File: config.mk
export PLATFORM = ihp-sg13g2
export DESIGN_NAME = tanh_lut_loader
export DESIGN_NICKNAME = d
export VERILOG_FILES = /design/src/rtl/tanh_lut_loader.sv
export SDC_FILE = /design/constraint.sdc
export NUM_CORES = 1
export LEC_CHECK = 0
export ABC_AREA = 1
export BUFFER_PORTS_ARGS = -buffer_cell sg13g2_buf_2
export CAP_MARGIN = 20
export CORE_AREA = 24 24 146 101
export CTS_BUF_LIST = sg13g2_buf_4
export DETAILED_ROUTE_END_ITERATION = 16
export DIE_AREA = 0 0 170 125
export GPL_ROUTABILITY_DRIVEN = 0
export GPL_TIMING_DRIVEN = 0
export PLACE_DENSITY = 0.65
export SKIP_LAST_GASP = 1
export SLEW_MARGIN = 10
export SYNTH_ARGS = -nofsm -noshare
export SYNTH_HDL_FRONTEND = slang
export SYNTH_SLANG_ARGS = --single-unit
File: constraint.sdc
create_clock -name clk -period 2.55 [get_ports clk]
set_clock_uncertainty 0.05 [all_clocks]
set_input_delay 0.51 -clock clk [delete_from_list [all_inputs] [get_ports clk]]
set_output_delay 0.51 -clock clk [all_outputs]
set_load 0.01 [all_outputs]
File: src/rtl/tanh_lut_loader.sv
// tanh_lut_loader: write-side companion of the tanh lookup table.
// Streams a full table of words into the single-port table memory, then
// hands the memory port over to the lookup path once the table is complete.
// The loader is the only owner of the memory port: load writes and
// forwarded lookups are muxed onto one registered request per cycle.
module tanh_lut_loader #(
  parameter int unsigned DATA_W  = 14,
  parameter int unsigned ADDR_W  = 14,
  parameter int unsigned DEPTH   = 16384,
  parameter int unsigned SIM_DLY = 1
) (
  input  logic              clk,
  input  logic              rstn,
  input  logic              i_load_start_pls,
  input  logic              i_wr_valid,
  input  logic [DATA_W-1:0] i_wr_data,
  output logic              o_wr_ready,
  output logic              o_load_busy,
  output logic              o_load_done,
  output logic              o_err_pls,
  input  logic              i_rd_valid_pls,
  input  logic [ADDR_W-1:0] i_rd_x,
  output logic              o_rd_drop_pls,
  output logic              o_mem_rd_req,
  output logic              o_mem_wr_req,
  output logic [ADDR_W-1:0] o_mem_addr,
  output logic [DATA_W-1:0] o_mem_wr_data
);

  // Loader states
  localparam logic [1:0] ST_IDLE = 2'd0;
  localparam logic [1:0] ST_LOAD = 2'd1;
  localparam logic [1:0] ST_DONE = 2'd2;

  // Address of the final table entry; the beat landing here completes the load
  localparam logic [ADDR_W-1:0] LAST_ADDR = ADDR_W'(DEPTH - 1);

  // SIM_DLY is kept so existing parameter overrides still elaborate; the
  // registered assignments carry no delay.
  if (SIM_DLY > 32'd1_000_000) begin : g_sim_dly_unused
  end

  // Registered state
  logic [1:0]        state_q,      state_d;
  logic [ADDR_W-1:0] cnt_q,        cnt_d;
  logic              wr_req_q,     wr_req_d;
  logic              rd_req_q,     rd_req_d;
  logic [ADDR_W-1:0] addr_q,       addr_d;
  logic [DATA_W-1:0] wdata_q,      wdata_d;
  logic              err_pls_q,    err_pls_d;
  logic              drop_pls_q,   drop_pls_d;

  // Decoded conditions for the current cycle
  logic in_load;
  logic in_done;
  logic beat;
  logic last_beat;
  logic rd_accept;
  logic rd_reject;

  // Per-cycle handshake and arbitration decode
  always_comb begin
    in_load   = (state_q == ST_LOAD);
    in_done   = (state_q == ST_DONE);
    beat      = i_wr_valid & in_load;
    last_beat = beat & (cnt_q == LAST_ADDR);
    // A lookup only gets the port when the table is complete, the final
    // load write is not occupying the port, and no reload is starting.
    rd_accept = i_rd_valid_pls & in_done & ~wr_req_q & ~i_load_start_pls;
    rd_reject = i_rd_valid_pls & ~rd_accept;
  end

  // Next-state logic for FSM and load address counter
  always_comb begin
    state_d = state_q;
    cnt_d   = cnt_q;
    case (state_q)
      ST_IDLE: begin
        if (i_load_start_pls) begin
          state_d = ST_LOAD;
          cnt_d   = '0;
        end
      end
      ST_LOAD: begin
        // Restart requests are ignored here; the load keeps its position.
        if (beat) begin
          cnt_d = cnt_q + ADDR_W'(1);
          if (last_beat) begin
            state_d = ST_DONE;
            cnt_d   = '0;
          end
        end
      end
      ST_DONE: begin
        if (i_load_start_pls) begin
          state_d = ST_LOAD;
          cnt_d   = '0;
        end
      end
      default: begin
        state_d = ST_IDLE;
        cnt_d   = '0;
      end
    endcase
  end

  // Memory request mux: load write has priority; the two are exclusive by state
  always_comb begin
    wr_req_d = 1'b0;
    rd_req_d = 1'b0;
    addr_d   = '0;
    wdata_d  = '0;
    if (beat) begin
      wr_req_d = 1'b1;
      addr_d   = cnt_q;
      wdata_d  = i_wr_data;
    end else if (rd_accept) begin
      rd_req_d = 1'b1;
      addr_d   = i_rd_x;
    end
  end

  // Status pulses: start during load and rejected lookups
  always_comb begin
    err_pls_d  = i_load_start_pls & in_load;
    drop_pls_d = rd_reject;
  end

  // State and output registers with asynchronous active-low reset
  always_ff @(posedge clk or negedge rstn) begin
    if (!rstn) begin
      state_q    <= ST_IDLE;
      cnt_q      <= '0;
      wr_req_q   <= 1'b0;
      rd_req_q   <= 1'b0;
      addr_q     <= '0;
      wdata_q    <= '0;
      err_pls_q  <= 1'b0;
      drop_pls_q <= 1'b0;
    end else begin
      state_q    <= state_d;
      cnt_q      <= cnt_d;
      wr_req_q   <= wr_req_d;
      rd_req_q   <= rd_req_d;
      addr_q     <= addr_d;
      wdata_q    <= wdata_d;
      err_pls_q  <= err_pls_d;
      drop_pls_q <= drop_pls_d;
    end
  end

  assign o_wr_ready    = in_load;
  assign o_load_busy   = in_load;
  assign o_load_done   = in_done;
  assign o_err_pls     = err_pls_q;
  assign o_rd_drop_pls = drop_pls_q;
  assign o_mem_rd_req  = rd_req_q;
  assign o_mem_wr_req  = wr_req_q;
  assign o_mem_addr    = addr_q;
  assign o_mem_wr_data = wdata_q;

endmodule

-- Word level (Yosys, flattened, before mapping)
Index checks and enable logic that the tools add are counted.
- memories: 0
- bits in writable memories: 0
- bits in latches: 0
- flip-flop bits (word level): 48
- output and inout port bits: 35
- logic and storage cells: 43
- input bits: 33
- memory bits (read-only): 0
- divide/modulo/power cells: 0
- multipliers: 0
- bitwise gates (word level): 10
- eq/ne operators: 6
- reductions and logical operators: 4
- mux-type cells: 14
- $lt $le $gt $ge: 0
- $add $sub $neg: 1
- shift-type cells: 0
- operators by type and width (cell ; number):
    $mux 14 ; 6
    $pmux 14 s2 ; 1
    $add 14x1->14 const B ; 1
    $eq 14x14->1 const B ; 1
    $and 1x1->1 ; 7
    $mux 2 ; 3
    $ne 2x1->1 const B ; 3
    $pmux 2 s2 ; 1
    $mux 1 ; 3
    $not 1->1 ; 3
    $reduce_and 3->1 ; 1
    $eq 2x1->1 const B ; 1
    $eq 2x2->1 const B ; 1
    $logic_not 2->1 ; 1
    $reduce_and 2->1 ; 1
    $reduce_or 2->1 ; 1

-- Logic depth before layout (Yosys ltp)
Gate-level depths: netlist of run 1.
- depth after elaboration: 6
- depth in mapped cells: 9
- depth with buffers taken out: 9

-- Least setup slack after synthesis of run 1
OpenSTA, ideal clock, no wires.
- path kind: input-to-reg
- start: input i_load_start_pls
- end: register addr_q[5], in the netlist o_mem_addr[5]
- slack: 1211 ps
- path buffers: 1
- arrival time: 1159 ps
- library setup time: 130 ps
- data required time: 2370 ps
- cell stages on the path: 8
- cells stage by stage: inv_1 -> a22oi_1 -> nor2_1 -> inv_1 -> nor3_2 -> buf_2 -> nand2_1 -> o21ai_1
- longest elaborated chain between the ends: 4
- ends and longest elaborated chain (element ; RTL line ; text):
    from (decl) ; 14 ; input logic i_load_start_pls,
    $not 1->1 ; 69 ; rd_accept = i_rd_valid_pls & in_done & ~wr_req_q & ~i_load_start_pls;
    $and 1x1->1 ; 69 ;
    $mux 14 ; 117 ; end else if (rd_accept) begin
    $mux 14 ; 113 ; if (beat) begin
    via addr_d[5] ; 48 ; logic [ADDR_W-1:0] addr_q, addr_d;
    to (signal assigned) ; 145 ; addr_q <= addr_d;
    to (decl) ; 48 ;
The timed path passes the listed nets, and every way through them passes these cells.
A chain may end at the register's enable or synchronous reset.

-- Worst setup path in the final report of run 1
- start: register state_q[0]
- end: register wdata_q[4], in the netlist o_mem_wr_data[4]
- longest elaborated chain between the ends: 3
- ends and longest elaborated chain (element ; RTL line ; text):
    from (decl) ; 44 ; logic [1:0] state_q, state_d;
    from (signal assigned) ; 141 ; state_q <= state_d;
    $eq 2x1->1 ; 63 ; in_load = (state_q == ST_LOAD);
    $and 1x1->1 ; 65 ; beat = i_wr_valid & in_load;
    via beat ; 56 ; logic beat;
    $mux 14 ; 113 ;
    via wdata_d[4] ; 49 ; logic [DATA_W-1:0] wdata_q, wdata_d;
    to (signal assigned) ; 146 ; wdata_q <= wdata_d;
    to (decl) ; 49 ;
The timed path passes the listed nets, and every way through them passes these cells.

==> results.yml, run 1 <==
timing:
  worstMarginPinSlew_ns: 0.233
  hold_viol: 0
  maxSlewHeadroom: 0.907
  post-route-period-util: 0.676
  period_needed_ns: 1.72
  fmax_ghz: 0.580
  setup_viol: 0
  fanout_violations: 0
  finalSetupTns_ns: 0
  slew_viol_final: 0
  rsz0062_at_grt: "false"
  timing.hold.ws_ns: 0.268
setup_path:
  path_class: "reg2reg"
  max_stage_delay_ns: 0.19
  crit_slowest_cell: "dfrbpq_1"
  timing.rr.end: "o_mem_wr_data[4]"
  cpLargestDelayFamily: "buffers and inverters"
  worstRegToRegCells: 11
  cp_common_cell: "buf_1"
  cp_cell_sequence: "inv_1 -> nor2_2 -> buf_1 -> inv_1 -> nor2_2 -> inv_1 -> buf_1 -> buf_1 -> buf_1 -> buf_1 -> nor2b_1"
  worst_ep_arrival_time_ns: 1.78
  cp-endpoint: "o_mem_wr_data[4]"
  endpoint_kind: "register"
  path_buf_inv: 8
  startpoint_type: "register"
  cp.required_ns: 2.60
  reg2reg_slack_ns: 0.83
  cp-startpoint: "state_q[0]"
  path_depth: 11
  crit_path_max_fanout: 8
  worstReg2RegStart: "state_q[0]"
synthesis:
  synthDistinctLibCells: 19
  synth_area_leader_cell: "dfrbpq_1"
  netlist_top_cells_count: "48 x dfrbpq_1, 27 x inv_1, 25 x nand2_1, 22 x o21ai_1, 15 x nor2b_1"
  yosys_most_used_dff: "dfrbpq_1"
  yosysMostFrequentCell: "dfrbpq_1"
  synth_fp_nets: 220
  yosysSeqAreaShare: 0.675
  synthTopCellsByArea: "dfrbpq_1 68%, o21ai_1 5.7%, nand2_1 5.2%"
  syn-cell-area_mm2: 0.00348
  synth_warnings: 1
  postSynthCellCount: 187
  synth_top_area_frac: 0.675
  synth-seq-cells: 48
  synth.avg_cell_area_um2: 18.6
routing:
  wl_per_cell_um: 26.7
  viasPerCell: 5.30
  metal3WireLength_um: 3640
  first_iter_violations: 61
  ant_nets: 0
  vias: 1468
  drc: 0
  metal4_length_um: 29
  drt-metal2-wl_um: 3710
  wirelength_um: 7390
  firstDrtPassIters: 2
cells_and_area:
  area_growth_pct: 24.1
  fill_cells: 516
  diodes: 0
  drive_above_1_share: 0.310
  nets: 312
place:
  dp_hpwl_um: 5990
  io_buffers: 67
clock_network:
  post_cts_resize_count: 0
  worstSkewPairLatency_ns: 0.23
  clock_path_buffers: 2
  cts_tree: "done"
  clkSlewWorstSetupHoldPaths_ns: 0.05
  cts_hold_repair.buffers: 0
  htreeDepth: 3
  cts_inserted_buffers: 9
  clkSinkCount: 48
  cts_setup_buffers: 0
  clock-root-buffer: "buf_4"
floorplan:
  nWellTaps: 0
  pin_count: 68
  core_area_mm2: 0.00876
  die_area_mm2: 0.0213
  floorplan.initialDensity: 0.398
  die_x_um: 170
  die_y_um: 125
  rows: 19
power:
  vdd_drop_max_uv: 4330
  power_density_mw_per_mm2: 362
  power_leakage_nw: 298
grt:
  grt_max_degree: 9
  antenna_found_initial: 0
  grt_pass1_wl_um: 11200
  gr-total-overflow: 0
  grt_pass1_vias: 1629
  grt_usage: 0.0490
run:
  max_cap_viol_count: 0
worst_hold_path:
  hold_class: "reg2reg"
run_status:
  status: "finished, final reports clean"
-- state kept, by name, indices dropped and copies added, names as in the netlist --
register and flops:
o_mem_wr_data 14, o_err_pls 1, cnt_q 14, o_mem_addr 14, o_mem_rd_req 1, state_q 2
o_mem_wr_req 1, o_rd_drop_pls 1
-- stage by stage --
step	power [mW]	utilization	cells	setup slack, ns	area, um^2
after global placement	1.29	0.467	254	0.870	4090
after floorplan	1.21	-	187	1.21	3480
after global routing	1.63	0.494	277	0.602	4320
after CTS	1.58	0.494	277	0.804	4320
after detailed placement	1.30	0.479	268	0.782	4190
final	1.56	0.494	277	0.825	4320
-- worst register-to-register path, stage delays in order, from the launching register on --
cell and delay, ns:
dfrbpq_1 0.19, inv_1 0.07, nor2_2 0.06, buf_1 0.18
inv_1 0.09, nor2_2 0.18, inv_1 0.10, buf_1 0.12
buf_1 0.18, buf_1 0.13, buf_1 0.15, nor2b_1 0.09
-- power breakdown --
| group | internal, mW | total, mW | switching, mW |
|---|---|---|---|
| clock | 0.130 | 0.282 | 0.152 |
| sequential | 1.10 | 1.12 | 0.0199 |
| combinational | 0.0664 | 0.158 | 0.0914 |
-- cells by family (layout without fill, tap and decap cells) --
group	after synthesis	count (layout)	share of synthesized area
AOI/OAI and AO/OA	33	33	0.0875
DFF	48	48	0.675
and+or+nand+nor	71	71	0.178
buffers and inverters	35	125	0.0594
-- worst min-delay path by stage --
stage / cells past startpoint / slack (ns) / start / to
3_5_place_dp: 2 / 0.26 / cnt_q[2] / o_mem_addr[2]
3_3_place_gp: 2 / 0.24 / cnt_q[13] / state_q[1]
2_1_floorplan: 2 / 0.23 / cnt_q[6] / cnt_q[6]
4_1_cts: 2 / 0.27 / cnt_q[3] / o_mem_addr[3]
5_1_grt: 2 / 0.29 / cnt_q[2] / o_mem_addr[2]
6_report: 2 / 0.27 / cnt_q[2] / cnt_q[2]
-- layout make-up --
type | instances | area [um^2] | share of cell area
multi-input combinational | 104 | 924 | 0.214
buffer | 6 | 45.4 | 0.0105
sequential | 48 | 2350 | 0.544
clock buffer | 9 | 131 | 0.0302
timing repair buffer | 81 | 709 | 0.164
inverter | 29 | 161 | 0.0374
-- placed cells by master, fill, tap and decap left out --
cell and count:
nor3_2 4, nand4_1 2, nor3_1 1, nor2_1 10, nand2_2 1, dfrbpq_1 48, inv_2 2, nand3_1 10
a21o_1 1, a22oi_1 1, nor2_2 2, nand2_1 25, buf_1 19, buf_2 68, inv_1 27, a21oi_1 9
nor2b_1 15, buf_4 9, nand2b_1 1, o21ai_1 22
-- layer usage --
metal	track usage	share of wire	vias to the layer above
Metal1	-	-	815
Metal2	0.108	0.50	647
Metal3	0.0895	0.49	6
Metal4	0	0.0039	0
Metal5	0	0	-
Note: power is estimated with default switching activity, not from simulation.
==> run 2: changes to the inputs <==
==> constraint.sdc (replaced) <==
create_clock -name clk -period 1.7 [get_ports clk]
set_clock_uncertainty 0.05 [all_clocks]
set_input_delay 0.34 -clock clk [delete_from_list [all_inputs] [get_ports clk]]
set_output_delay 0.34 -clock clk [all_outputs]
set_load 0.01 [all_outputs]
==> results.yml, run 2 (same netlist as run 1, synthesis figures left out) <==
clock_network:
  clkSinkCount: 48
  clock_path_buffers: 2
  cts_hold_repair.buffers: 0
  htreeDepth: 3
  clkSlewWorstSetupHoldPaths_ns: 0.05
  cts_inserted_buffers: 9
  cts_tree: "done"
  worstSkewPairLatency_ns: 0.23
  clock-root-buffer: "buf_4"
timing:
  hold_viol: 0
  slew_viol_final: 0
  period_needed_ns: 1.50
  fmax_ghz: 0.665
  worstMarginPinSlew_ns: 0.233
  post-route-period-util: 0.884
  timing.hold.ws_ns: 0.209
  setup_viol: 0
  fanout_violations: 0
  maxSlewHeadroom: 0.907
  rsz0062_at_grt: "false"
floorplan:
  rows: 19
  core_area_mm2: 0.00876
  die_x_um: 170
  die_y_um: 125
  die_area_mm2: 0.0213
  nWellTaps: 0
  pin_count: 68
  floorplan.initialDensity: 0.398
setup_path:
  endpoint_kind: "register"
  path_class: "reg2reg"
  cp-endpoint: "state_q[0]"
  max_stage_delay_ns: 0.21
  cp.required_ns: 1.76
  cp-startpoint: "cnt_q[1]"
  startpoint_type: "register"
  worstRegToRegCells: 9
  path_depth: 9
  worstReg2RegStart: "cnt_q[1]"
  timing.rr.end: "state_q[0]"
  crit_path_max_fanout: 4
  path_buf_inv: 0
  worst_ep_arrival_time_ns: 1.57
  crit_slowest_cell: "dfrbpq_1"
  reg2reg_slack_ns: 0.20
  cpLargestDelayFamily: "simple AND/OR/NAND/NOR gates"
  cp_common_cell: "nor3_2"
  cp_cell_sequence: "nand2_2 -> nor3_2 -> nand4_1 -> nor3_2 -> nand3_1 -> nor3_2 -> nand3_1 -> nand2_1 -> nand2_1"
grt:
  grt_pass1_vias: 1632
  antenna_found_initial: 0
  grt_usage: 0.0491
  grt_pass1_wl_um: 11200
  gr-total-overflow: 0
  grt_max_degree: 9
power:
  p_sw_frac: 0.168
  switchingPower_uw: 395
  power_leakage_nw: 293
  power_density_mw_per_mm2: 535
  vdd_drop_max_uv: 7210
  intPower_mw: 1.95
  power_frac_seq: 0.718
  power_frac_clock: 0.179
  p_comb_frac: 0.102
routing:
  ant_nets: 0
  wl_per_cell_um: 26.2
  drc: 0
  firstDrtPassIters: 4
  wirelength_um: 7500
  first_iter_violations: 43
  vias: 1521
  viasPerCell: 5.32
place:
  io_buffers: 67
  placedCellCount: 268
  dp_hpwl_um: 5990
worst_hold_path:
  hold_class: "in2reg"
run:
  max_cap_viol_count: 0
cells_and_area:
  utilization: 0.502
  drive_above_1_share: 0.311
  nets: 321
  mostFrequentLayoutCell: "buf_2"
  diodes: 0
  fill_cells: 515
  final_cell_mix: "71 x buf_2, 48 x dfrbpq_1, 27 x inv_1"
  stdcell_count: 286
  area_growth_pct: 26.2
run_status:
  status: "finished, final reports clean"
## run 2: cell count changes in the layout (fill, tap and decap cells not counted)
| cell | before | now |
|---|---|---|
| buf_1 | 19 | 25 |
| buf_2 | 68 | 71 |
## run 2: timing repair
action | CTS | global route
resized for setup | 0 | 3
pin swaps | 1 | 3
setup endpoints to repair | 8 | 17
setup buffers | 1 | 8
## run 2: how the worst min path moves through the flow
stage	from	endpoint	slack, ns	cells after the start
finish	i_wr_data[5]	o_mem_wr_data[5]	0.21	2
CTS	i_wr_data[6]	o_mem_wr_data[6]	0.19	2
global placement	cnt_q[13]	state_q[1]	0.24	2
detailed placement	cnt_q[2]	o_mem_addr[2]	0.26	2
global route	i_wr_data[6]	o_mem_wr_data[6]	0.18	2
floorplan	cnt_q[6]	cnt_q[6]	0.23	2
## run 2: cell type report
class	instances	area (um^2)	area share
sequential	48	2350	0.535
multi-input combinational	104	924	0.210
timing repair buffer	90	780	0.178
inverter	29	161	0.0368
clock buffer	9	131	0.0297
buffer	6	45.4	0.0103
## run 2: worst reg2reg max path: cells and delay by family, from the launching register on
kind | cells | stage delay [ns]
and+or+nand+nor | 9 | 1.11
DFF | 1 | 0.21
## run 2: power groups by stage
| stage | Combinational [mW] | Sequential, mW | Clock, mW |
|---|---|---|---|
| after floorplan | 0.108 | 1.71 | 0 |
| after global placement | 0.228 | 1.71 | 0 |
| after detailed placement | 0.242 | 1.71 | 0 |
| after CTS | 0.244 | 1.69 | 0.432 |
| after global routing | 0.276 | 1.69 | 0.477 |
| final | 0.240 | 1.69 | 0.421 |
## run 2: metal layers
layer,up-vias,wire length (um),GRT usage
Metal1,833,-,-
Metal2,680,3820,0.108
Metal3,8,3650,0.0897
Metal4,0,38,0
Metal5,-,0,0
## run 2: metrics by stage
step | setup TNS [ns] | area [um^2] | power (mW) | worst slack, ns
2_1_floorplan | 0 | 3480 | 1.82 | 0.455
3_3_place_gp | 0 | 4090 | 1.93 | 0.188
3_5_place_dp | -0.0573 | 4190 | 1.95 | -0.0230
4_1_cts | 0 | 4330 | 2.36 | 0.00331
5_1_grt | 0 | 4390 | 2.44 | 0.0218
6_report | 0 | 4390 | 2.35 | 0.197
==> run 3: changes to the inputs <==
--- a/config.mk
+++ b/config.mk
@@ -7,14 +7,13 @@
 export LEC_CHECK = 0
 export ABC_AREA = 1
 export BUFFER_PORTS_ARGS = -buffer_cell sg13g2_buf_2
-export CAP_MARGIN = 20
 export CORE_AREA = 24 24 146 101
 export CTS_BUF_LIST = sg13g2_buf_4
 export DETAILED_ROUTE_END_ITERATION = 16
 export DIE_AREA = 0 0 170 125
 export GPL_ROUTABILITY_DRIVEN = 0
 export GPL_TIMING_DRIVEN = 0
-export PLACE_DENSITY = 0.65
+export PLACE_DENSITY = 0.75
 export SKIP_LAST_GASP = 1
 export SLEW_MARGIN = 10
 export SYNTH_ARGS = -nofsm -noshare
==> results.yml, run 3 (same netlist as run 1, synthesis figures left out) <==
routing:
  vias: 1489
  first_iter_violations: 73
  drc: 0
  wirelength_um: 7370
  viasPerCell: 5.32
  wl_per_cell_um: 26.3
  firstDrtPassIters: 4
  ant_nets: 0
setup_path:
  cp_cell_sequence: "inv_1 -> nor2_2 -> buf_2 -> inv_1 -> nor2_2 -> inv_1 -> buf_1 -> buf_1 -> buf_1 -> buf_1 -> nor2b_1"
  endpoint_kind: "register"
  worstReg2RegStart: "state_q[0]"
  cp-startpoint: "state_q[0]"
  crit_slowest_cell: "dfrbpq_1"
  cp.required_ns: 1.75
  cp_common_cell: "buf_1"
  reg2reg_slack_ns: 0.18
  startpoint_type: "register"
  max_stage_delay_ns: 0.19
  crit_path_max_fanout: 8
  worst_ep_arrival_time_ns: 1.57
  path_class: "reg2reg"
cells_and_area:
  drive_above_1_share: 0.311
  area_growth_pct: 24.8
  ff_latch_area_mm2: 0.00235
  diodes: 0
  multi_input_area_um2: 924
  fill_cells: 525
  mostFrequentLayoutCell: "buf_2"
  nets: 315
  final_cell_mix: "69 x buf_2, 48 x dfrbpq_1, 27 x inv_1"
  utilization: 0.496
floorplan:
  die_area_mm2: 0.0213
  pin_count: 68
  rows: 19
  floorplan.initialDensity: 0.398
  die_x_um: 170
  die_y_um: 125
  core_area_mm2: 0.00876
  nWellTaps: 0
run:
  max_cap_viol_count: 0
timing:
  maxSlewHeadroom: 0.910
  hold_viol: 0
  post-route-period-util: 0.894
  period_needed_ns: 1.52
  fanout_violations: 0
  slew_viol_final: 0
  fin_ws_ns: 0.180
  fmax_ghz: 0.658
  rsz0062_at_grt: "false"
  worstMarginPinSlew_ns: 0.225
  setup_viol: 0
  timing.hold.ws_ns: 0.211
clock_network:
  htreeDepth: 3
  worstSkewPairLatency_ns: 0.23
  clock-root-buffer: "buf_4"
  cts_tree: "done"
  cts_inserted_buffers: 9
  cts_hold_repair.buffers: 0
  clkSinkCount: 48
  clkSlewWorstSetupHoldPaths_ns: 0.04
  clock_path_buffers: 2
power:
  power_leakage_nw: 294
  switchingPower_uw: 403
  p_comb_frac: 0.104
  intPower_mw: 1.95
  power_frac_clock: 0.180
  power_frac_seq: 0.716
  vdd_drop_max_uv: 8610
  p_sw_frac: 0.171
  power_density_mw_per_mm2: 542
place:
  post-place-ws_ns: -0.0295
  io_buffers: 67
  dp_hpwl_um: 6000
grt:
  grt_max_degree: 9
  grt_pass1_wl_um: 11200
  gr-total-overflow: 0
  antenna_found_initial: 0
  grt_pass1_vias: 1602
  grt_usage: 0.0490
run_status:
  status: "finished, final reports clean"
worst_hold_path:
  hold_class: "in2reg"
  hold_start: "i_wr_data[11]"
## run 3: final cells by class
| cell class | instances | area share |
|---|---|---|
| clock buffer | 9 | 0.0301 |
| inverter | 29 | 0.0372 |
| timing repair buffer | 84 | 0.169 |
| sequential | 48 | 0.541 |
| multi-input combinational | 104 | 0.213 |
| buffer | 6 | 0.0104 |
## run 3: path summary, 6_finish.rpt
kind	to	cells after the start
max in group asynchronous	o_mem_addr[6]	4
setup reg to reg	o_mem_wr_data[7]	11
hold / removal	o_mem_wr_data[11]	2
hold reg to reg	state_q[1]	2
setup / recovery	o_mem_wr_data[7]	11
min in group asynchronous	o_mem_rd_req	3
## run 3: stage by stage
stage	area (um^2)	std cells	setup TNS (ns)	power, mW
4_1_cts	4340	279	0	2.37
3_5_place_dp	4190	268	-0.150	1.95
5_1_grt	4350	280	0	2.44
3_3_place_gp	4090	254	0	1.93
6_report	4350	280	0	2.36
2_1_floorplan	3480	187	0	1.82
## run 3: timing repair
item                                    CTS  global route
endpoints found under the setup margin   16            16
pin swaps                                 2             1
gates resized for setup                   0             1
setup buffers                             2             1
## run 3: layer usage
layer,vias to the layer above,GRT usage,wire length [um]
Metal5,-,0,0
Metal4,0,0,78
Metal3,16,0.0895,3660
Metal2,652,0.108,3630
Metal1,821,-,-
## run 3: power groups by stage
stage	Clock (mW)	Sequential [mW]	Combinational (mW)
final	0.424	1.69	0.245
after global routing	0.476	1.69	0.275
after CTS	0.438	1.69	0.248
after detailed placement	0	1.71	0.245
after global placement	0	1.70	0.226
after floorplan	0	1.71	0.108
## run 3: worst max-delay path, delay by kind of cell (launching register included)
| family | cells | cell delay [ns] |
|---|---|---|
| AND/OR/NAND/NOR | 3 | 0.24 |
| buffers and inverters | 8 | 0.91 |
| flip-flops | 1 | 0.19 |
